This design was run with modified .lib files in place of the original ASAP7 PDK's. Gate delays, capacitances and power were changed (see the excerpt below), so these are not the results of the original ASAP7. The PDK's .lef, .gds and wire RC files are unchanged.

<file path="src/rtl/adc_pkg.sv">
// Shared definitions for the LTC2308 serial ADC controller.
//   ADC_W       conversion result width
//   CFG_W       width of the configuration word shifted out on SDI
//   adc_state_t frame sequencer states
//   cfg_word()  builds the single-ended, unipolar, no-sleep config word
package adc_pkg;

  localparam int unsigned ADC_W = 12;
  localparam int unsigned CFG_W = 6;

  typedef enum logic [2:0] {
    IDLE,
    CONVST,
    WAIT,
    SHIFT,
    DONE
  } adc_state_t;

  // {S/D, O/S, S1, S0, UNI, SLP}; the channel select bits are not in
  // binary order on the wire, O/S carries the channel LSB.
  function automatic logic [CFG_W-1:0] cfg_word(input logic [2:0] ch);
    return {1'b1, ch[0], ch[2], ch[1], 1'b1, 1'b0};
  endfunction

endpackage

</file>
<file path="src/rtl/spi_sck_gen.sv">
// SPI clock generator for the ADC serial port.
//   clk   in   system clock
//   rst   in   synchronous reset, active-high
//   en    in   run the clock; when low SCK is forced low and the phase restarts
//   sck   out  SPI clock, idles low, each half-period SCK_HALF clk cycles
//   rise  out  strobe on the clk cycle whose closing edge raises sck
//   fall  out  strobe on the clk cycle whose closing edge lowers sck
module spi_sck_gen #(
  parameter int unsigned SCK_HALF = 2
) (
  input  logic clk,
  input  logic rst,
  input  logic en,
  output logic sck,
  output logic rise,
  output logic fall
);

  logic [7:0] half_cnt;
  logic       half_end;

  assign half_end = en && (half_cnt == 8'(SCK_HALF - 1));
  assign rise     = half_end && !sck;
  assign fall     = half_end && sck;

  always_ff @(posedge clk) begin
    if (rst || !en) begin
      half_cnt <= '0;
      sck      <= 1'b0;
    end else if (half_end) begin
      half_cnt <= '0;
      sck      <= ~sck;
    end else begin
      half_cnt <= half_cnt + 8'd1;
    end
  end

endmodule

</file>
<file path="src/rtl/adc_ltc2308_ctrl.sv">
// Periodic LTC2308 conversion controller with power-of-two averaging.
//   clk         in   system clock
//   rst         in   synchronous reset, active-high
//   enable      in   run periodic conversions; when dropped the current frame completes
//   adc_convst  out  conversion start, high for 2 clk per frame
//   adc_sck     out  SPI clock, idles low
//   adc_sdi     out  config word to the ADC, MSB first
//   adc_sdo     in   conversion data from the ADC, MSB first
//   adc_dout    out  averaged 12-bit code, held between updates (4095 after reset)
//   dout_valid  out  one-cycle pulse coincident with a new adc_dout value
//   busy        out  high while a frame is in progress
module adc_ltc2308_ctrl
  import adc_pkg::*;
#(
  parameter int unsigned SCK_HALF      = 2,
  parameter int unsigned CONV_CYCLES   = 80,
  parameter int unsigned SAMPLE_PERIOD = 50000,
  parameter logic [2:0]  CHANNEL       = 3'd0,
  parameter int unsigned AVG_LOG2      = 2
) (
  input  logic             clk,
  input  logic             rst,
  input  logic             enable,
  output logic             adc_convst,
  output logic             adc_sck,
  output logic             adc_sdi,
  input  logic             adc_sdo,
  output logic [ADC_W-1:0] adc_dout,
  output logic             dout_valid,
  output logic             busy
);

  localparam int unsigned PER_W = $clog2(SAMPLE_PERIOD);
  localparam int unsigned TMR_W = $clog2(CONV_CYCLES + 2);
  localparam int unsigned ACC_W = ADC_W + AVG_LOG2;
  localparam int unsigned CNT_W = AVG_LOG2 + 1;
  localparam logic [CNT_W-1:0] CNT_LAST = CNT_W'((1 << AVG_LOG2) - 1);

  adc_state_t       state, state_next;
  logic [PER_W-1:0] per_cnt;
  logic             tick;
  logic [TMR_W-1:0] tmr;
  logic [3:0]       fall_cnt;
  logic [ADC_W-1:0] rx_sr;
  logic [ADC_W-1:0] tx_sr;
  logic [ACC_W-1:0] acc;
  logic [ACC_W-1:0] acc_sum;
  logic [CNT_W-1:0] smp_cnt;
  logic             sck_en;
  logic             sck_rise;
  logic             sck_fall;

  assign tick       = enable && (per_cnt == '0);
  assign sck_en     = (state == SHIFT);
  assign adc_convst = (state == CONVST);
  assign busy       = (state != IDLE);
  assign adc_sdi    = tx_sr[ADC_W-1];
  assign acc_sum    = acc + ACC_W'(rx_sr);

  spi_sck_gen #(
    .SCK_HALF(SCK_HALF)
  ) u_sck (
    .clk (clk),
    .rst (rst),
    .en  (sck_en),
    .sck (adc_sck),
    .rise(sck_rise),
    .fall(sck_fall)
  );

  // tmr runs from CONVST entry: CONVST holds 2 cycles, WAIT a further
  // CONV_CYCLES, so the frame lasts 2 + CONV_CYCLES + 24*SCK_HALF + 1 clk
  // and the registered dout_valid lands one cycle after DONE.
  always_comb begin
    state_next = state;
    unique case (state)
      IDLE:    if (tick) state_next = CONVST;
      CONVST:  if (tmr == TMR_W'(1)) state_next = WAIT;
      WAIT:    if (tmr == TMR_W'(CONV_CYCLES + 1)) state_next = SHIFT;
      SHIFT:   if (sck_fall && (fall_cnt == 4'd11)) state_next = DONE;
      DONE:    state_next = IDLE;
      default: state_next = IDLE;
    endcase
  end

  always_ff @(posedge clk) begin
    if (rst) begin
      state      <= IDLE;
      per_cnt    <= '0;
      tmr        <= '0;
      fall_cnt   <= '0;
      rx_sr      <= '0;
      tx_sr      <= '0;
      acc        <= '0;
      smp_cnt    <= '0;
      adc_dout   <= '1;
      dout_valid <= 1'b0;
    end else begin
      state      <= state_next;
      dout_valid <= 1'b0;

      if (!enable || (per_cnt == PER_W'(SAMPLE_PERIOD - 1))) begin
        per_cnt <= '0;
      end else begin
        per_cnt <= per_cnt + PER_W'(1);
      end

      if ((state == CONVST) || (state == WAIT)) begin
        tmr <= tmr + TMR_W'(1);
      end else begin
        tmr <= '0;
      end

      // Config bits sit in the top of a 12-bit register so SDI drops to 0
      // by itself once the six config bits have been shifted out.
      if ((state == WAIT) && (state_next == SHIFT)) begin
        tx_sr    <= {cfg_word(CHANNEL), {(ADC_W - CFG_W){1'b0}}};
        fall_cnt <= '0;
      end else if (sck_fall) begin
        tx_sr    <= {tx_sr[ADC_W-2:0], 1'b0};
        fall_cnt <= fall_cnt + 4'd1;
      end

      if (sck_rise) begin
        rx_sr <= {rx_sr[ADC_W-2:0], adc_sdo};
      end

      if (state == DONE) begin
        if (smp_cnt == CNT_LAST) begin
          adc_dout   <= acc_sum[ACC_W-1:AVG_LOG2];
          dout_valid <= 1'b1;
          acc        <= '0;
          smp_cnt    <= '0;
        end else begin
          acc     <= acc_sum;
          smp_cnt <= smp_cnt + CNT_W'(1);
        end
      end
    end
  end

endmodule

</file>
<file path="config.mk">
export PLATFORM = asap7
export DESIGN_NAME = adc_ltc2308_ctrl
export DESIGN_NICKNAME = d
export VERILOG_FILES = /design/src/rtl/adc_pkg.sv /design/src/rtl/spi_sck_gen.sv /design/src/rtl/adc_ltc2308_ctrl.sv
export SDC_FILE = /design/constraint.sdc
export NUM_CORES = 1
export LEC_CHECK = 0
export BUFFER_PORTS_ARGS = -buffer_cell BUFx2_ASAP7_75t_R
export CAP_MARGIN = 20
export CORE_MARGIN = 3
export CORE_UTILIZATION = 65
export CORNER = TC
export CTS_CLUSTER_DIAMETER = 25
export CTS_CLUSTER_SIZE = 10
export DETAILED_ROUTE_END_ITERATION = 6
export HOLD_SLACK_MARGIN = 15.0
export PLACE_DENSITY = 0.86
export SLEW_MARGIN = 20
export SYNTH_ARGS = -nofsm -noshare
export SYNTH_HDL_FRONTEND = slang
export SYNTH_SLANG_ARGS = --single-unit
export TC_NLDM_LIB_FILES = /design/modified/asap7sc7p5t_AO_RVT_TT_nldm_211120.lib /design/modified/asap7sc7p5t_INVBUF_RVT_TT_nldm_220122.lib /design/modified/asap7sc7p5t_OA_RVT_TT_nldm_211120.lib /design/modified/asap7sc7p5t_SIMPLE_RVT_TT_nldm_211120.lib /design/modified/asap7sc7p5t_SEQ_RVT_TT_nldm_220123.lib
export TNS_END_PERCENT = 10
</file>
<file path="constraint.sdc">
# times in ps, capacitances in fF
create_clock -name clk -period 320 [get_ports clk]
set_input_delay 64 -clock clk [delete_from_list [all_inputs] [get_ports clk]]
set_output_delay 64 -clock clk [all_outputs]
set_load 5 [all_outputs]
</file>
<file path="asap7_excerpts/config.mk">
# Some lines of asap7/config.mk
# A value set with ?= is a default, which the design's own settings replace.
export DONT_USE_CELLS          = *x1p*_ASAP7* *xp*_ASAP7*
export DONT_USE_CELLS          += SDF* ICG*
export IO_PLACER_H             ?= M4
export IO_PLACER_V             ?= M5
export MIN_ROUTING_LAYER       ?= M2
export MIN_CLK_ROUTING_LAYER   ?= M4
export MAX_ROUTING_LAYER       ?= M7
</file>
<file path="asap7_excerpts/tech.lef">
# Some lines of asap7/lef/asap7_tech_1x_201209.lef
LAYER M2
  TYPE ROUTING ;
  DIRECTION HORIZONTAL ;
  WIDTH 0.018 ;
  PITCH 0.045 0.036 ;
END M2
LAYER M3
  TYPE ROUTING ;
  DIRECTION VERTICAL ;
  PITCH 0.036 ;
  WIDTH 0.018 ;
END M3
LAYER M4
  TYPE ROUTING ;
  DIRECTION HORIZONTAL ;
  PITCH 0.048 ;
  WIDTH 0.024 ;
END M4
LAYER M5
  TYPE ROUTING ;
  DIRECTION VERTICAL ;
  PITCH 0.048 ;
  WIDTH 0.024 ;
END M5
LAYER M6
  TYPE ROUTING ;
  DIRECTION HORIZONTAL ;
  PITCH 0.064 ;
  WIDTH 0.032 ;
END M6
LAYER M7
  TYPE ROUTING ;
  DIRECTION VERTICAL ;
  PITCH 0.064 ;
  WIDTH 0.032 ;
  TYPE ROUTING ;
  DIRECTION VERTICAL ;
END M7
# Some lines of asap7/lef/asap7sc7p5t_28_R_1x_220121a.lef
SITE asap7sc7p5t
  CLASS CORE ;
  SIZE 0.054 BY 0.270 ;
END asap7sc7p5t
</file>
<file path="asap7_excerpts/setRC.tcl">
# Some lines of asap7/setRC.tcl
# kohm/um and fF/um, for estimates until the routed wires are extracted.
set_layer_rc -layer M2 -resistance 4.62311E-02 -capacitance 1.84542E-01
set_layer_rc -layer M3 -resistance 3.63251E-02 -capacitance 1.53955E-01
set_layer_rc -layer M4 -resistance 2.03083E-02 -capacitance 1.89434E-01
set_layer_rc -layer M5 -resistance 1.93005E-02 -capacitance 1.71593E-01
set_layer_rc -layer M6 -resistance 1.18619E-02 -capacitance 1.76146E-01
set_layer_rc -layer M7 -resistance 1.25311E-02 -capacitance 1.47030E-01
set_wire_rc -signal -resistance 3.23151E-02 -capacitance 1.73323E-01
set_wire_rc -clock -resistance 5.13971E-02 -capacitance 1.44549E-01
</file>
<file path="asap7_excerpts/modified/cells.lib">
/* Modified .lib (not the original ASAP7 values) */
/* Excerpt of the modified library that the flow read. Cells: for some kinds of gate, the type with
   the most total area after synthesis of the first run. It also covers part of the worst setup path
   after synthesis of the first run. Delay tables are given for some arcs of that path, cut to the
   rows and columns near its slews and loads. Where several tables fit an arc's edges, the slowest
   sets its delay; tables that set no delay on this path are left out. The other tables are samples,
   cut to their first index points. All files have the units and conditions of the first. Everything
   else is left out. */
/* /design/modified/asap7sc7p5t_AO_RVT_TT_nldm_211120.lib (modified) */
library (asap7sc7p5t_AO_RVT_TT_nldm_211120) {
  delay_model : table_lookup;
  capacitive_load_unit (1,ff);
  leakage_power_unit : "1pW";
  time_unit : "1ps";
  voltage_unit : "1V";
  nom_voltage : 0.7;
  lu_table_template (delay_template_7x7_x1) {
    variable_1 : input_net_transition;
    variable_2 : total_output_net_capacitance;
  }
  cell (AOI22x1_ASAP7_75t_R) {
    area : 0.1458;
    leakage_power () {
      value : 239.825;
    }
    pin (Y) {
      direction : output;
      function : "(!A1 * !B1) + (!A1 * !B2) + (!A2 * !B1) + (!A2 * !B2)";
      timing () {
        related_pin : "B2";
        timing_sense : negative_unate;
        timing_type : combinational;
        when : "(!A1 * A2 * B1)";
        cell_rise (delay_template_7x7_x1) {
          index_1 ("5, 10, 20");
          index_2 ("0.72, 1.44");
          values ( \
            "6.16743, 7.64235", \
            "6.83252, 8.32356", \
            "8.09727, 9.62793" \
          );
        }
      }
    }
    pin (A1) {
      direction : input;
      capacitance : 1.08196;
    }
    pin (A2) {
      direction : input;
      capacitance : 1.21752;
    }
    pin (B1) {
      direction : input;
      capacitance : 0.98723;
    }
    pin (B2) {
      direction : input;
      capacitance : 1.13256;
    }
  }
}
/* /design/modified/asap7sc7p5t_INVBUF_RVT_TT_nldm_220122.lib (modified) */
library (asap7sc7p5t_INVBUF_RVT_TT_nldm_211120) {
  lu_table_template (delay_template_7x7_x1) {
    variable_1 : input_net_transition;
    variable_2 : total_output_net_capacitance;
  }
  cell (BUFx2_ASAP7_75t_R) {
    area : 0.0729;
    leakage_power () {
      value : 312.416;
    }
    pin (Y) {
      direction : output;
      function : "A";
      timing () {
        related_pin : "A";
        timing_sense : positive_unate;
        timing_type : combinational;
        cell_rise (delay_template_7x7_x1) {
          index_1 ("5, 10");
          index_2 ("1.44, 2.88");
          values ( \
            "8.39816, 10.0424", \
            "9.27972, 10.8894" \
          );
        }
      }
    }
    pin (A) {
      direction : input;
      capacitance : 0.721277;
    }
  }
  cell (INVx1_ASAP7_75t_R) {
    area : 0.04374;
    leakage_power () {
      value : 63.4369;
    }
    pin (Y) {
      direction : output;
      function : "!A";
      timing () {
        related_pin : "A";
        timing_sense : negative_unate;
        timing_type : combinational;
        cell_fall (delay_template_7x7_x1) {
          index_1 ("20, 40");
          index_2 ("0.72, 1.44, 2.88");
          values ( \
            "9.70186, 12.8393, 17.6656", \
            "12.7382, 17.1097, 23.5999" \
          );
        }
      }
    }
    pin (A) {
      direction : input;
      capacitance : 0.8617;
    }
  }
}
/* /design/modified/asap7sc7p5t_OA_RVT_TT_nldm_211120.lib (modified) */
library (asap7sc7p5t_OA_RVT_TT_nldm_211120) {
  lu_table_template (delay_template_7x7_x1) {
    variable_1 : input_net_transition;
    variable_2 : total_output_net_capacitance;
  }
  cell (OA211x2_ASAP7_75t_R) {
    area : 0.11664;
    leakage_power () {
      value : 223.409;
    }
    pin (Y) {
      direction : output;
      function : "(A1 * B * C) + (A2 * B * C)";
    }
    pin (A1) {
      direction : input;
      capacitance : 0.488092;
    }
    pin (A2) {
      direction : input;
      capacitance : 0.516908;
    }
    pin (B) {
      direction : input;
      capacitance : 0.393812;
    }
    pin (C) {
      direction : input;
      capacitance : 0.404454;
    }
  }
  cell (OA21x2_ASAP7_75t_R) {
    area : 0.10206;
    pin (Y) {
      direction : output;
      function : "(A1 * B) + (A2 * B)";
      timing () {
        related_pin : "A1";
        timing_sense : positive_unate;
        timing_type : combinational;
        cell_rise (delay_template_7x7_x1) {
          index_1 ("20, 40");
          index_2 ("1.44, 2.88");
          values ( \
            "21.9749, 25.0515", \
            "26.7076, 29.8507" \
          );
        }
      }
    }
    pin (A1) {
      direction : input;
      capacitance : 0.554684;
    }
    pin (A2) {
      direction : input;
      capacitance : 0.584891;
    }
    pin (B) {
      direction : input;
      capacitance : 0.572654;
    }
  }
}
/* /design/modified/asap7sc7p5t_SIMPLE_RVT_TT_nldm_211120.lib (modified) */
library (asap7sc7p5t_SIMPLE_RVT_TT_nldm_211120) {
  lu_table_template (delay_template_7x7_x1) {
    variable_1 : input_net_transition;
    variable_2 : total_output_net_capacitance;
  }
  power_lut_template (power_template_7x7_x1) {
    variable_1 : input_transition_time;
    variable_2 : total_output_net_capacitance;
  }
  cell (AND3x1_ASAP7_75t_R) {
    area : 0.08748;
    leakage_power () {
      value : 138.041;
    }
    pin (Y) {
      direction : output;
      function : "(A * B * C)";
      timing () {
        related_pin : "A";
        timing_sense : positive_unate;
        timing_type : combinational;
        cell_rise (delay_template_7x7_x1) {
          index_1 ("5, 10, 20");
          index_2 ("0.72, 1.44, 2.88");
          values ( \
            "11.3897, 13.3565, 16.7202", \
            "12.0635, 14.0549, 17.38", \
            "13.5539, 15.488, 18.8458" \
          );
        }
      }
      internal_power () {
        related_pin : "C";
        rise_power (power_template_7x7_x1) {
          index_1 ("5, 10, 20");
          index_2 ("0.72, 1.44, 2.88");
          values ( \
            "0.0749968, 0.0782683, 0.0817846", \
            "0.0725306, 0.0756522, 0.0791895", \
            "0.0688948, 0.071727, 0.0734841" \
          );
        }
      }
    }
    pin (A) {
      direction : input;
      capacitance : 0.595653;
    }
    pin (B) {
      direction : input;
      capacitance : 0.558545;
    }
    pin (C) {
      direction : input;
      capacitance : 0.557813;
    }
  }
  cell (MAJx2_ASAP7_75t_R) {
    area : 0.13122;
    leakage_power () {
      value : 283.163;
    }
    pin (Y) {
      direction : output;
      function : "(A * B) + (A * C) + (B * C)";
      timing () {
        related_pin : "C";
        timing_sense : positive_unate;
        timing_type : combinational;
        when : "(A * !B)";
        cell_rise (delay_template_7x7_x1) {
          index_1 ("40, 80");
          index_2 ("1.44, 2.88");
          values ( \
            "24.607, 27.5855", \
            "29.614, 32.6754" \
          );
        }
      }
    }
    pin (A) {
      direction : input;
      capacitance : 0.747022;
    }
    pin (B) {
      direction : input;
      capacitance : 1.40964;
    }
    pin (C) {
      direction : input;
      capacitance : 1.19876;
    }
  }
  cell (NAND2x1_ASAP7_75t_R) {
    area : 0.08748;
    leakage_power () {
      value : 147.802;
    }
    pin (Y) {
      direction : output;
      function : "(!A) + (!B)";
      timing () {
        related_pin : "A";
        timing_sense : negative_unate;
        timing_type : combinational;
        cell_rise (delay_template_7x7_x1) {
          index_1 ("5, 10");
          index_2 ("0.72, 1.44");
          values ( \
            "6.84889, 8.80526", \
            "7.98105, 10.0016" \
          );
        }
      }
      internal_power () {
        related_pin : "B";
        rise_power (power_template_7x7_x1) {
          index_1 ("5, 10");
          index_2 ("0.72, 1.44");
          values ( \
            "0.201651, 0.209672", \
            "0.193718, 0.200002" \
          );
        }
      }
    }
    pin (A) {
      direction : input;
      capacitance : 1.28724;
    }
    pin (B) {
      direction : input;
      capacitance : 1.28743;
    }
  }
  cell (NOR2x1_ASAP7_75t_R) {
    area : 0.08748;
    leakage_power () {
      value : 128.839;
    }
    pin (Y) {
      direction : output;
      function : "(!A * !B)";
      timing () {
        related_pin : "A";
        timing_sense : negative_unate;
        timing_type : combinational;
        cell_rise (delay_template_7x7_x1) {
          index_1 ("5, 10, 20");
          index_2 ("0.72, 1.44");
          values ( \
            "5.03291, 6.55435", \
            "5.84828, 7.38173", \
            "7.14286, 8.8492" \
          );
        }
      }
    }
    pin (A) {
      direction : input;
      capacitance : 1.26171;
    }
    pin (B) {
      direction : input;
      capacitance : 1.28165;
    }
  }
  cell (OR3x1_ASAP7_75t_R) {
    area : 0.08748;
    leakage_power () {
      value : 136.325;
    }
    pin (Y) {
      direction : output;
      function : "(A) + (B) + (C)";
      timing () {
        related_pin : "A";
        timing_sense : positive_unate;
        timing_type : combinational;
        cell_rise (delay_template_7x7_x1) {
          index_1 ("5, 10, 20");
          index_2 ("0.72, 1.44, 2.88");
          values ( \
            "9.18024, 11.2918, 15.3047", \
            "10.3365, 12.4441, 16.4633", \
            "12.3202, 14.4329, 18.4565" \
          );
        }
      }
    }
    pin (A) {
      direction : input;
      capacitance : 0.585594;
    }
    pin (B) {
      direction : input;
      capacitance : 0.547531;
    }
    pin (C) {
      direction : input;
      capacitance : 0.547815;
    }
  }
  cell (XNOR2x2_ASAP7_75t_R) {
    area : 0.16038;
    pin (Y) {
      direction : output;
      function : "(A * B) + (!A * !B)";
      timing () {
        related_pin : "B";
        timing_sense : negative_unate;
        timing_type : combinational;
        when : "!A";
        cell_fall (delay_template_7x7_x1) {
          index_1 ("5, 10, 20, 40");
          index_2 ("1.44, 2.88");
          values ( \
            "23.8906, 26.4487", \
            "24.9292, 27.4635", \
            "26.7667, 29.3181", \
            "29.5133, 32.0613" \
          );
        }
      }
    }
    pin (A) {
      direction : input;
      capacitance : 0.933749;
    }
    pin (B) {
      direction : input;
      capacitance : 0.902734;
    }
  }
  cell (XOR2x2_ASAP7_75t_R) {
    area : 0.16038;
    leakage_power () {
      value : 430.731;
    }
    pin (Y) {
      direction : output;
      function : "(A * !B) + (!A * B)";
    }
    pin (A) {
      direction : input;
      capacitance : 0.884004;
    }
    pin (B) {
      direction : input;
      capacitance : 0.93315;
    }
  }
}
/* /design/modified/asap7sc7p5t_SEQ_RVT_TT_nldm_220123.lib (modified) */
library (asap7sc7p5t_SEQ_RVT_TT_nldm_220123) {
  lu_table_template (delay_template_7x7) {
    variable_1 : input_net_transition;
    variable_2 : total_output_net_capacitance;
  }
  power_lut_template (passive_power_template_7x1) {
    variable_1 : input_transition_time;
  }
  cell (DFFHQNx1_ASAP7_75t_R) {
    area : 0.2916;
    leakage_power () {
      value : 470.961;
    }
    pin (QN) {
      direction : output;
      function : "IQN";
      timing () {
        related_pin : "CLK";
        timing_sense : non_unate;
        timing_type : rising_edge;
        cell_rise (delay_template_7x7) {
          index_1 ("5, 10");
          index_2 ("2.88, 5.76, 11.52");
          values ( \
            "45.9651, 56.2119, 74.4106", \
            "47.2994, 57.5449, 75.7437" \
          );
        }
      }
    }
    pin (CLK) {
      direction : input;
      capacitance : 0.498473;
      internal_power () {
        when : "(!D * !QN)";
        fall_power (passive_power_template_7x1) {
          index_1 ("5, 10, 20");
          values ( \
            "0.573837, 0.570405, 0.564506" \
          );
        }
      }
    }
    pin (D) {
      direction : input;
      capacitance : 0.586763;
    }
    ff (IQN,IQNN) {
      clocked_on : "CLK";
      next_state : "!D";
    }
  }
}
</file>
Results with the modified .lib:
Yosys cells after proc, flatten, opt, wreduce, memory -nomap -nowiden
Cells that the tools add are included.

Reduce and logical (&&, ||, !) cells: 22. Add/sub/neg operators: 6. Bitwise operators: 3. Muxes and demuxes: 10. Equal/unequal tests: 11.

Operators by type and width (number): 12-bit 2-to-1 mux (2); 16-bit by 1-bit adder with 16-bit output, second input constant (1); 16-bit equality test, second input constant (1); 16-bit logical NOT (1); 3-bit 2-to-1 mux (5); 14-bit by 12-bit adder with 14-bit output (1); 14-bit 2-to-1 mux (1); 3-bit by 2-bit equality test with 1-bit output, second input constant (4); 3-bit one-hot mux with 4 select lines (1); 2-bit OR reduction (5); 8-bit by 1-bit adder with 8-bit output, second input constant (1); 8-bit by 1-bit equality test with 1-bit output, second input constant (1); 7-bit by 1-bit adder with 7-bit output, second input constant (1); 7-bit by 1-bit equality test with 1-bit output, second input constant (1); 7-bit equality test, second input constant (1); 1-bit logical AND (6); 4-bit by 1-bit adder with 4-bit output, second input constant (1); 4-bit equality test, second input constant (1); 3-bit by 1-bit adder with 3-bit output, second input constant (1); 3-bit by 1-bit equality test with 1-bit output, second input constant (1); 3-bit equality test, second input constant (1); 1-bit logical NOT (3); 3-bit logical NOT (1); 1-bit logical OR (3); 5 further kinds (7).

Output and inout bits: 17. Flip-flop bits (word level): 86.

Logic depth before layout (Yosys ltp)
Gate-level depths: netlist of the first run.

Depth in word-level cells: 9. Mapped depth: 8. Mapped depth without buffers: 8.

Cells and area by module
A second synthesis of the first run with hierarchy kept.

Cell total of the unflattened synthesis: 472. Area total of the unflattened synthesis: 63.773 sq um.

Modules (own cells, without submodules): adc_ltc2308_ctrl (cells an instance 431, seq. area each 22.453 sq um, area an instance 58.101 sq um, instances 1); spi_sck_gen (cells an instance 41, seq. area each 2.624 sq um, area an instance 5.672 sq um, instances 1).

Worst setup path before layout of the first run
No wires, ideal clock.

Path kind: reg2reg. Start: reg rx_sr[1]. End: reg adc_dout[10]. Setup time: 14.7 ps. Arrival time: 206.3 ps. Clock period less this slack: 221.0 ps. Required time: 305.3 ps. Stages on the path, launching flop included: 9. Buffers on the path: 0. Slack: 99.0 ps. Cell sequence: DFFHQNx1 > INVx1 > FAx1 > MAJx2 > OAI21x1 > AOI211x1 > OA21x2 > XNOR2x2 > AOI22x1.

Longest elaborated chain between the ends: 1.

Ends and longest elaborated chain: from (decl) (RTL line adc_ltc2308_ctrl.sv:44) `logic [ADC_W-1:0] rx_sr;`; from (signal assigned) (RTL line adc_ltc2308_ctrl.sv:125) `rx_sr <= {rx_sr[ADC_W-2:0], adc_sdo};`; 14-bit by 12-bit adder with 14-bit output (RTL line adc_ltc2308_ctrl.sv:58) `assign acc_sum = acc + ACC_W'(rx_sr);`; to (signal assigned) (RTL line adc_ltc2308_ctrl.sv:130) `adc_dout <= acc_sum[ACC_W-1:AVG_LOG2];`; to (decl) (RTL line adc_ltc2308_ctrl.sv:28) `output logic [ADC_W-1:0] adc_dout,`.

No other way between the ends. A chain may end at the register's enable or synchronous reset.

Final worst setup path of the first run
Start: reg rx_sr[1]. End: reg adc_dout[8].

The elaborated chain is that of the path after synthesis.

The excerpt's cells in the synthesized netlist of the first run
Cells by type: DFFHQNx1 (number 86, area 25.078 sq um); AND3x1 (number 39, area 3.412 sq um); NAND2x1 (number 39, area 3.412 sq um); XOR2x2 (number 21, area 3.368 sq um); OR3x1 (number 31, area 2.712 sq um); XNOR2x2 (number 16, area 2.566 sq um); OA211x2 (number 20, area 2.333 sq um); INVx1 (number 50, area 2.187 sq um); NOR2x1 (number 20, area 1.750 sq um); OA21x2 (number 14, area 1.429 sq um); AOI22x1 (number 9, area 1.312 sq um); MAJx2 (number 8, area 1.050 sq um); BUFx2 (number 14, area 1.021 sq um); types not in the excerpt (24) (number 108, area 11.941 sq um); all cells (number 475, area 63.569 sq um).

Worst setup path after synthesis of the first run, arc by arc
No wires, ideal clock.

Path kind: reg2reg. Launch clock arrival: 0.0 ps.

Arc by arc: DFFHQNx1 (arc CLK to QN, edges rise to rise, input transition 0.0 ps, fanout 4, load 3.09 fF, arc delay 45.4 ps, output arrival 45.4 ps); INVx1 (arc A to Y, edges rise to fall, input transition 29.9 ps, fanout 2, load 2.77 fF, arc delay 20.2 ps, output arrival 65.6 ps); FAx1 (arc A to CON, edges fall to rise, input transition 23.7 ps, fanout 2, load 2.13 fF, arc delay 28.6 ps, output arrival 94.1 ps); MAJx2 (arc C to Y, edges rise to rise, input transition 45.3 ps, fanout 1, load 0.95 fF, arc delay 24.3 ps, output arrival 118.4 ps); OAI21x1 (arc A2 to Y, edges rise to fall, input transition 9.1 ps, fanout 3, load 2.75 fF, arc delay 12.6 ps, output arrival 131.0 ps); AOI211x1 (arc A1 to Y, edges fall to rise, input transition 19.1 ps, fanout 5, load 4.40 fF, arc delay 19.4 ps, output arrival 150.3 ps); OA21x2 (arc A1 to Y, edges rise to rise, input transition 33.0 ps, fanout 2, load 1.50 fF, arc delay 25.2 ps, output arrival 175.5 ps); XNOR2x2 (arc B to Y, edges rise to fall, input transition 11.0 ps, fanout 1, load 1.13 fF, arc delay 24.6 ps, output arrival 200.1 ps); AOI22x1 (arc B2 to Y, edges fall to rise, input transition 7.8 ps, fanout 1, load 0.59 fF, arc delay 6.3 ps, output arrival 206.3 ps).

Arrival time: 206.3 ps. Required time: 305.3 ps. Slack: 99.0 ps.

Results with the modified .lib:
==> results by group, run 1 <==
Yosys
  • Cell area after synthesis: about 64 sq um
  • Syn nets: 480
  • Register area share after synthesis: 0.394
  • Synthesized area per cell: roughly 0.13 sq um
  • Synth top area share: 0.394
  • Synth cell types: 37
  • Async SR Flop Fraction: 0
  • Synth area leaders: DFFHQNx1 (39%), AND3x1 (5.4%), NAND2x1 (5.4%), XOR2x2 (5.3%), OR3x1 (4.3%)
  • Synthesis-stage register bit count: between 80 and 90
  • Synth Instances: roughly 480
  • YS warnings: 1
  • Synth area leader: DFFHQNx1
  • Synth Flop Type: DFFHQNx1

Clocking
  • Clock Latency Late Sink: around 35 ps
  • H-tree depth: 3
  • # Post-CTS Setup Buffers: 0
  • TritonCTS buffer count: 9
  • CTS sink cnt: 86
  • Cts hold-fix bufs: 0
  • Resize count post-CTS: 0
  • CTS max path bufs: 2
  • Root buffer cell: BUFx2
  • CTS tree: done
  • Clock transition at path regs: ~22 ps

Die
  • Initial core utilization: 0.684
  • Rows: 35
  • I/O pin count: 21
  • DIE AREA: ~250 sq um
  • Die width: approximately 16 microns
  • Core ar.: between 90 and 100 sq um
  • Die Height: between 15 and 20 microns

Critical path
  • Worst-path cell chain: INVx1 > FAx1 > MAJx2 > OAI21x1 > AOI211x1 > AND3x1 > OR5x1 > OA21x2
  • Critical Path End Type: register
  • CP peak stage delay: about 52 ps
  • Delay-heaviest family, CP: compound AO/OA/AOI/OAI gates
  • CP Data Required Time: 351 ps
  • Critical Path Source Type: register
  • Slowest stage cell, crit path: DFFHQNx1
  • Sum of buffers and inverters on the critical path: 1
  • Worst EP arrival: about 270 ps
  • Maximum fanout along the worst path: 5
  • CP Class: reg2reg

Detailed routing
  • Overall routed net length: ~1.0 mm
  • Via count: approximately 4,100
  • DRT Pass-1 Iters: 4
  • Routed Antenna Nets: 0
  • First-iteration detailed-routing DRC count: between 80 and 90
  • Avg WL per Cell: roughly 1.8 microns
  • Vias per cell: approximately 7.2
  • DRC viols: 0

STA
  • Final hold violations: 0
  • Min Tclk post-route: 235 ps
  • Final critical-path share of the clock period: 0.733
  • Setup_tns: 0 ps
  • Slew HR: 0.724
  • Worst-margin pin slew: 88.4 ps
  • RSZ-0062 raised after global routing: false
  • Final setup fails: 0
  • Clock Skew: 4.83 ps
  • Pins over their slew limit: 0
  • Highest clock rate: 4260 MHz

Finish
  • Area growth from synthesis to layout: 6.12%
  • NumNets Final: approximately 500
  • Share of cells above drive strength 1: 0.329
  • Design Area, Final: 67.5 sq um
  • ANT cells: 0
  • # fillers: 470
  • Core Util, Final: 0.726

Global routing
  • Vias in the first global route: between 3,000 and 4,000
  • Largest net degree at the start of global routing: 32
  • GRT Total Usage: 0.0484
  • First-pass GRT wire length: around 1.7 mm
  • Gr ovfl total: 0

Placement
  • Post-DP HPWL: between 700 and 800 microns
  • DP Area: 66.2 sq um
  • # port buffers: 20
  • Placer's final routability congestion estimate: ~0.55

Run
  • Max-cap violation count: 0

Power and ir drop
  • Leak pwr: approximately 110 nW
  • Max VDD drop: 3340 uV
  • Design Power: about 500 uW
  • P per Cell Area: about 7400 nW/um^2

Worst hold path
  • Hold WC Path Type: in2reg

Status
  • Status: finished clean
==> per-layer routing <==
metal  global-route usage  vias to the layer above  wire length [microns]
M7                      0                        -                      0
M3                 0.0979                      193                    503
M6                      0                        0                      0
M5                 0.0132                        0                     23
M4                 0.0157                       29                     74
M1                      -                     1670                      -
M2                  0.107                     2206                    403
==> synth_stat cells, types with 2 or more instances <==
| cell type | number |
|---|---|
| AND5x1 | 2 |
| OAI22x1 | 6 |
| OAI21x1 | 11 |
| AOI211x1 | 3 |
| AO21x1 | 4 |
| OR2x4 | 2 |
| AND2x2 | 28 |
| BUFx2 | 14 |
| XNOR2x2 | 16 |
| AND4x1 | 13 |
| OR2x2 | 12 |
| DFFHQNx1 | 86 |
| NAND2x1 | 39 |
| OR3x1 | 31 |
| OA211x2 | 20 |
| XOR2x2 | 21 |
| INVx1 | 50 |
| AND3x1 | 39 |
| AOI22x1 | 9 |
| AO221x1 | 2 |
| NOR2x1 | 20 |
| AOI21x1 | 5 |
| OR5x1 | 5 |
| MAJx2 | 8 |
| OA21x2 | 14 |
| OR4x1 | 4 |
==> per-stage QoR <==
stage / setup slack (ps) / hold slack, ps / std cells
floorplan: 99.0 / 36.4 / 475
global placement: 92.1 / 37.1 / 553
detailed placement: 87.8 / 37.2 / 553
CTS: 88.5 / 32.3 / 569
global route: 80.1 / 30.2 / 569
finish: 85.4 / 33.3 / 569
==> worst reg2reg max path, stage by stage, from the launching register on <==
cell	delay, ps
DFFHQNx1	52
INVx1	25
FAx1	25
MAJx2	27
OAI21x1	17
AOI211x1	22
AND3x1	12
OR5x1	29
OA21x2	21
==> sequential cells by signal, indices dropped and copies added (netlist names) <==
register        flops
adc_dout           12
smp_cnt             3
tx_sr               5
state               3
acc                14
u_sck.sck           1
fall_cnt            4
tmr                 7
per_cnt            16
dout_valid          1
rx_sr              12
u_sck.half_cnt      8
==> final timing paths <==
kind	startpoint	endpoint	slack (ps)	cells after the start
max	rx_sr[1]$_SDFFE_PP0P_	adc_dout[8]$_SDFFE_PP1P_	85	8
min	enable	per_cnt[3]$_SDFF_PP0_	33	2
max reg2reg	rx_sr[1]$_SDFFE_PP0P_	adc_dout[8]$_SDFFE_PP1P_	85	8
min reg2reg	adc_dout[6]$_SDFFE_PP1P_	adc_dout[6]$_SDFFE_PP1P_	37	1
==> cell families (layout without fill, tap and decap cells) <==
logic type,after synthesis,count (layout),share of synthesized area
AND/OR/NAND/NOR,196,196,0.278
adder cells (fa/ha/maj),9,9,0.0197
XOR/XNOR,38,38,0.0961
flip-flops,86,86,0.394
buffers and inverters,64,88,0.0505
AO/OA/AOI/OAI,82,82,0.161
==> layout make-up <==
| cell class | count | area [sq um] | area share |
|---|---|---|---|
| clock buffers | 10 | 0.802 | 0.0119 |
| repair buffers | 22 | 1.63 | 0.0242 |
| multi-input cells | 325 | 35.3 | 0.523 |
| flip-flops and latches | 86 | 25.1 | 0.372 |
| well taps | 70 | 2.04 | 0.0303 |
| clock inverters | 6 | 0.437 | 0.00648 |
| inverters | 50 | 2.19 | 0.0324 |
==> cells in the final DEF, fill, tap and decap left out, types with 6 or more instances in the layout <==
master,count
INVx1,51
AOI22x1,9
NAND2x1,39
OAI22x1,6
OA21x2,14
OR3x1,31
MAJx2,8
DFFHQNx1,86
XOR2x2,21
AND3x1,39
AND2x2,28
BUFx2,29
XNOR2x2,16
OR2x2,12
OAI21x1,11
OA211x2,20
AND4x1,13
NOR2x1,20
==> power by group <==
| group | internal, mW | switching, mW |
|---|---|---|
| logic | 0.00584 | 0.0115 |
| registers | 0.318 | 0.00220 |
| clock network | 0.0404 | 0.122 |
No activity file was read; power rests on OpenSTA's default activity.
==> run 2: changes to the inputs <==
- CORE_UTILIZATION: 65 -> 55
- PLACE_DENSITY: 0.86 -> 0.77
- clock period: 320 -> 200 ps (I/O delays scaled with it)
Results with the modified .lib:
==> run 2 against run 1 <==
  * The run now ends with negative setup slack unresolved
  * Sequential share of layout area fell by 3.3 points
  * Setup slack worse by 92 ps
  * Highest routed layer unchanged
  * Die area increased by 11%
  * Global-route usage about the same
  * Clock-buffer cell count increased by 1
  * Combinational power is 90% higher
  * Clock power grew 120%
  * Critical path type unchanged
==> results by group, run 2 (same netlist as run 1, synthesis figures left out) <==
Status
  • Status: complete, but fails checks
  • Failing checks: negative setup slack

STA
  • Highest clock rate: 4840 MHz (+13%)
  • Min Tclk post-route: 207 ps (-27.8 ps)
  • Clock Skew: 2.67 ps (-2.15 ps)
  • Final hold violations: 0 (unchanged)
  • Slew HR: 0.802 (+0.0778)
  • Pins over their slew limit: 0 (unchanged)
  • Final critical-path share of the clock period: 1.03 (+0.301)
  • Final setup fails: 8 (+8)
  • Hold Worst Slack: 20.1 ps (-13.1 ps)
  • RSZ-0062 raised after global routing: true
  • Worst-margin pin slew: 63.5 ps (-24.9 ps)
  • Min setup slack post-route: -6.82 ps (-92.2 ps)

Worst hold path
  • Hold WC Path Type: in2reg

Clocking
  • H-tree depth: 3 (unchanged)
  • Clock Latency Late Sink: 33 ps (-2 ps)
  • Root buffer cell: BUFx4
  • CTS tree: done
  • TritonCTS buffer count: 9 (unchanged)
  • CTS sink cnt: 86 (unchanged)
  • Clock transition at path regs: 15 ps (-7 ps)
  • CTS max path bufs: 2 (unchanged)

Detailed routing
  • First-iteration detailed-routing DRC count: 117 (+43%)
  • Avg WL per Cell: 1.72 microns (-2.5%)
  • DRC viols: 0 (unchanged)
  • Vias per cell: 6.76 (-6.1%)
  • DR WL M3: 540 microns (+7.4%)
  • M4 Routed Length: 90 microns (+22%)
  • DRT Pass-1 Iters: 4 (unchanged)
  • Via count: 4,307 (+5.1%)
  • Overall routed net length: 1.10 mm (+9.2%)
  • M2 WL: 437 microns (+8.4%)
  • Routed Antenna Nets: 0 (unchanged)

Finish
  • Largest register FFs: 16 (unchanged)
  • Share of cells above drive strength 1: 0.406 (+0.0778)
  • Most frequent cells in the layout: DFFHQNx1 (86), BUFx3 (61), INVx1 (49), AND3x1 (39), NAND2x1 (39)
  • Largest registers: per_cnt x16, acc x14
  • Area growth from synthesis to layout: 16.3%
  • Most common cell after layout, fill and taps aside: DFFHQNx1
  • ANT cells: 0 (unchanged)
  • NumNets Final: 562 (+13%)
  • Top reg by flops: per_cnt

Die
  • Rows: 38 (+8.6%)
  • I/O pin count: 21 (unchanged)
  • DIE AREA: 281 sq um (+11%)
  • Core ar.: 110 sq um (+18%)
  • Die width: 16.8 microns (+5.4%)
  • Initial core utilization: 0.579 (-0.105)
  • Die Height: 16.8 microns (+5.4%)

Power and ir drop
  • P per Cell Area: 12,200 nW/um^2 (+65%)
  • Leak pwr: 145 nW (+30%)
  • Design Power: 901 uW (+80%)
  • Max VDD drop: 6930 uV (+110%)

Critical path
  • Maximum fanout along the worst path: 4 (-1)
  • CP Data Required Time: 224 ps (-127 ps)
  • CP Class: reg2reg
  • Critical Path Source Type: register
  • Worst EP arrival: 231 ps (-35 ps)
  • Critical Path End Type: register

Global routing
  • Largest net degree at the start of global routing: 32 (unchanged)
  • Gr ovfl total: 0 (unchanged)
  • First-pass GRT wire length: 1.81 mm (+9.7%)
  • Vias in the first global route: 4,026 (+7.6%)
  • GRT Total Usage: 0.0481 (-0.000320)

Placement
  • Setup WS pre-CTS: -10.8 ps (-98.6 ps)
  • Placer's final routability congestion estimate: 0.533 (-2.6%)
  • # port buffers: 20 (unchanged)
  • Post-DP HPWL: 805 microns (+9.4%)

Run
  • Max-cap violation count: 0 (unchanged)
run 2: changes by cell type in the layout (fill, tap and decap cells not counted), moves of 2 or more:
cell	previous run	this run
BUFx3	2	61
BUFx4	0	9
BUFx2	29	21
BUFx16f	0	2
BUFx6f	1	3
INVx1	51	49
INVx2	1	3
run 2: layout make-up:
class                           instances  area (sq um)
Tap cell                               76          2.22
Clock inverter                          4         0.306
Inverter                               50          2.20
Multi-Input combinational cell        325          35.3
Sequential cell                        86          25.1
Clock buffer                           11          1.56
Fill cell                             558          35.8
Timing Repair Buffer                   85          7.30
run 2: worst paths after layout:
path	start	cells past startpoint	slack, ps	to
hold / removal	enable	3	20	per_cnt[3]$_SDFF_PP0_
setup / recovery	rx_sr[1]$_SDFFE_PP0P_	8	-7	acc[13]$_SDFFE_PP0P_
hold reg to reg	adc_dout[4]$_SDFFE_PP1P_	1	37	adc_dout[4]$_SDFFE_PP1P_
setup reg to reg	rx_sr[1]$_SDFFE_PP0P_	8	-7	acc[13]$_SDFFE_PP0P_
run 2: timing repair:
item / 4_1_cts / 5_1_grt
setup buffers: 2 / 0
cloned: 0 / 0
resized for setup: 1 / 0
hold endpoints to repair: 1 / 0
endpoints found under the setup margin: 12 / 12
pin swaps: 7 / 0
hold buffers: 1 / 0
run 2: critical path, cell delays in order (launching register included):
cell and delay [ps]:
DFFHQNx1 47, BUFx3 13, OA211x2 29, OR5x1 30
AO21x2 14, OA21x2 25, BUFx3 11, OAI21x1 12
AO221x2 17
run 2: report_power, final:
group | total, mW | leakage, nW | switching [mW] | internal, mW
logic | 0.0331 | 101 | 0.0210 | 0.0120
registers | 0.517 | 38.4 | 0.00178 | 0.515
clock network | 0.352 | 5.22 | 0.200 | 0.152
total | 0.901 | 145 | 0.223 | 0.678
run 2: per-stage QoR:
| step | area (sq um) | TNS (ps) | instances | utilization |
|---|---|---|---|---|
| final | 73.9 | -30.1 | 637 | 0.674 |
| after global routing | 73.9 | -87.9 | 637 | 0.674 |
| after CTS | 73.9 | -26.0 | 637 | 0.674 |
| after detailed placement | 71.8 | -59.4 | 619 | 0.655 |
| after global placement | 71.8 | -46.8 | 619 | 0.655 |
| after floorplan | 63.6 | -117 | 475 | - |
run 2: routing by layer:
layer | GRT usage | share of wire | vias up
M1 | - | - | 1794
M2 | 0.104 | 0.40 | 2314
M3 | 0.0963 | 0.49 | 173
M4 | 0.0183 | 0.082 | 26
M5 | 0.0150 | 0.026 | 0
M6 | 0 | 0 | 0
M7 | 0 | 0 | -
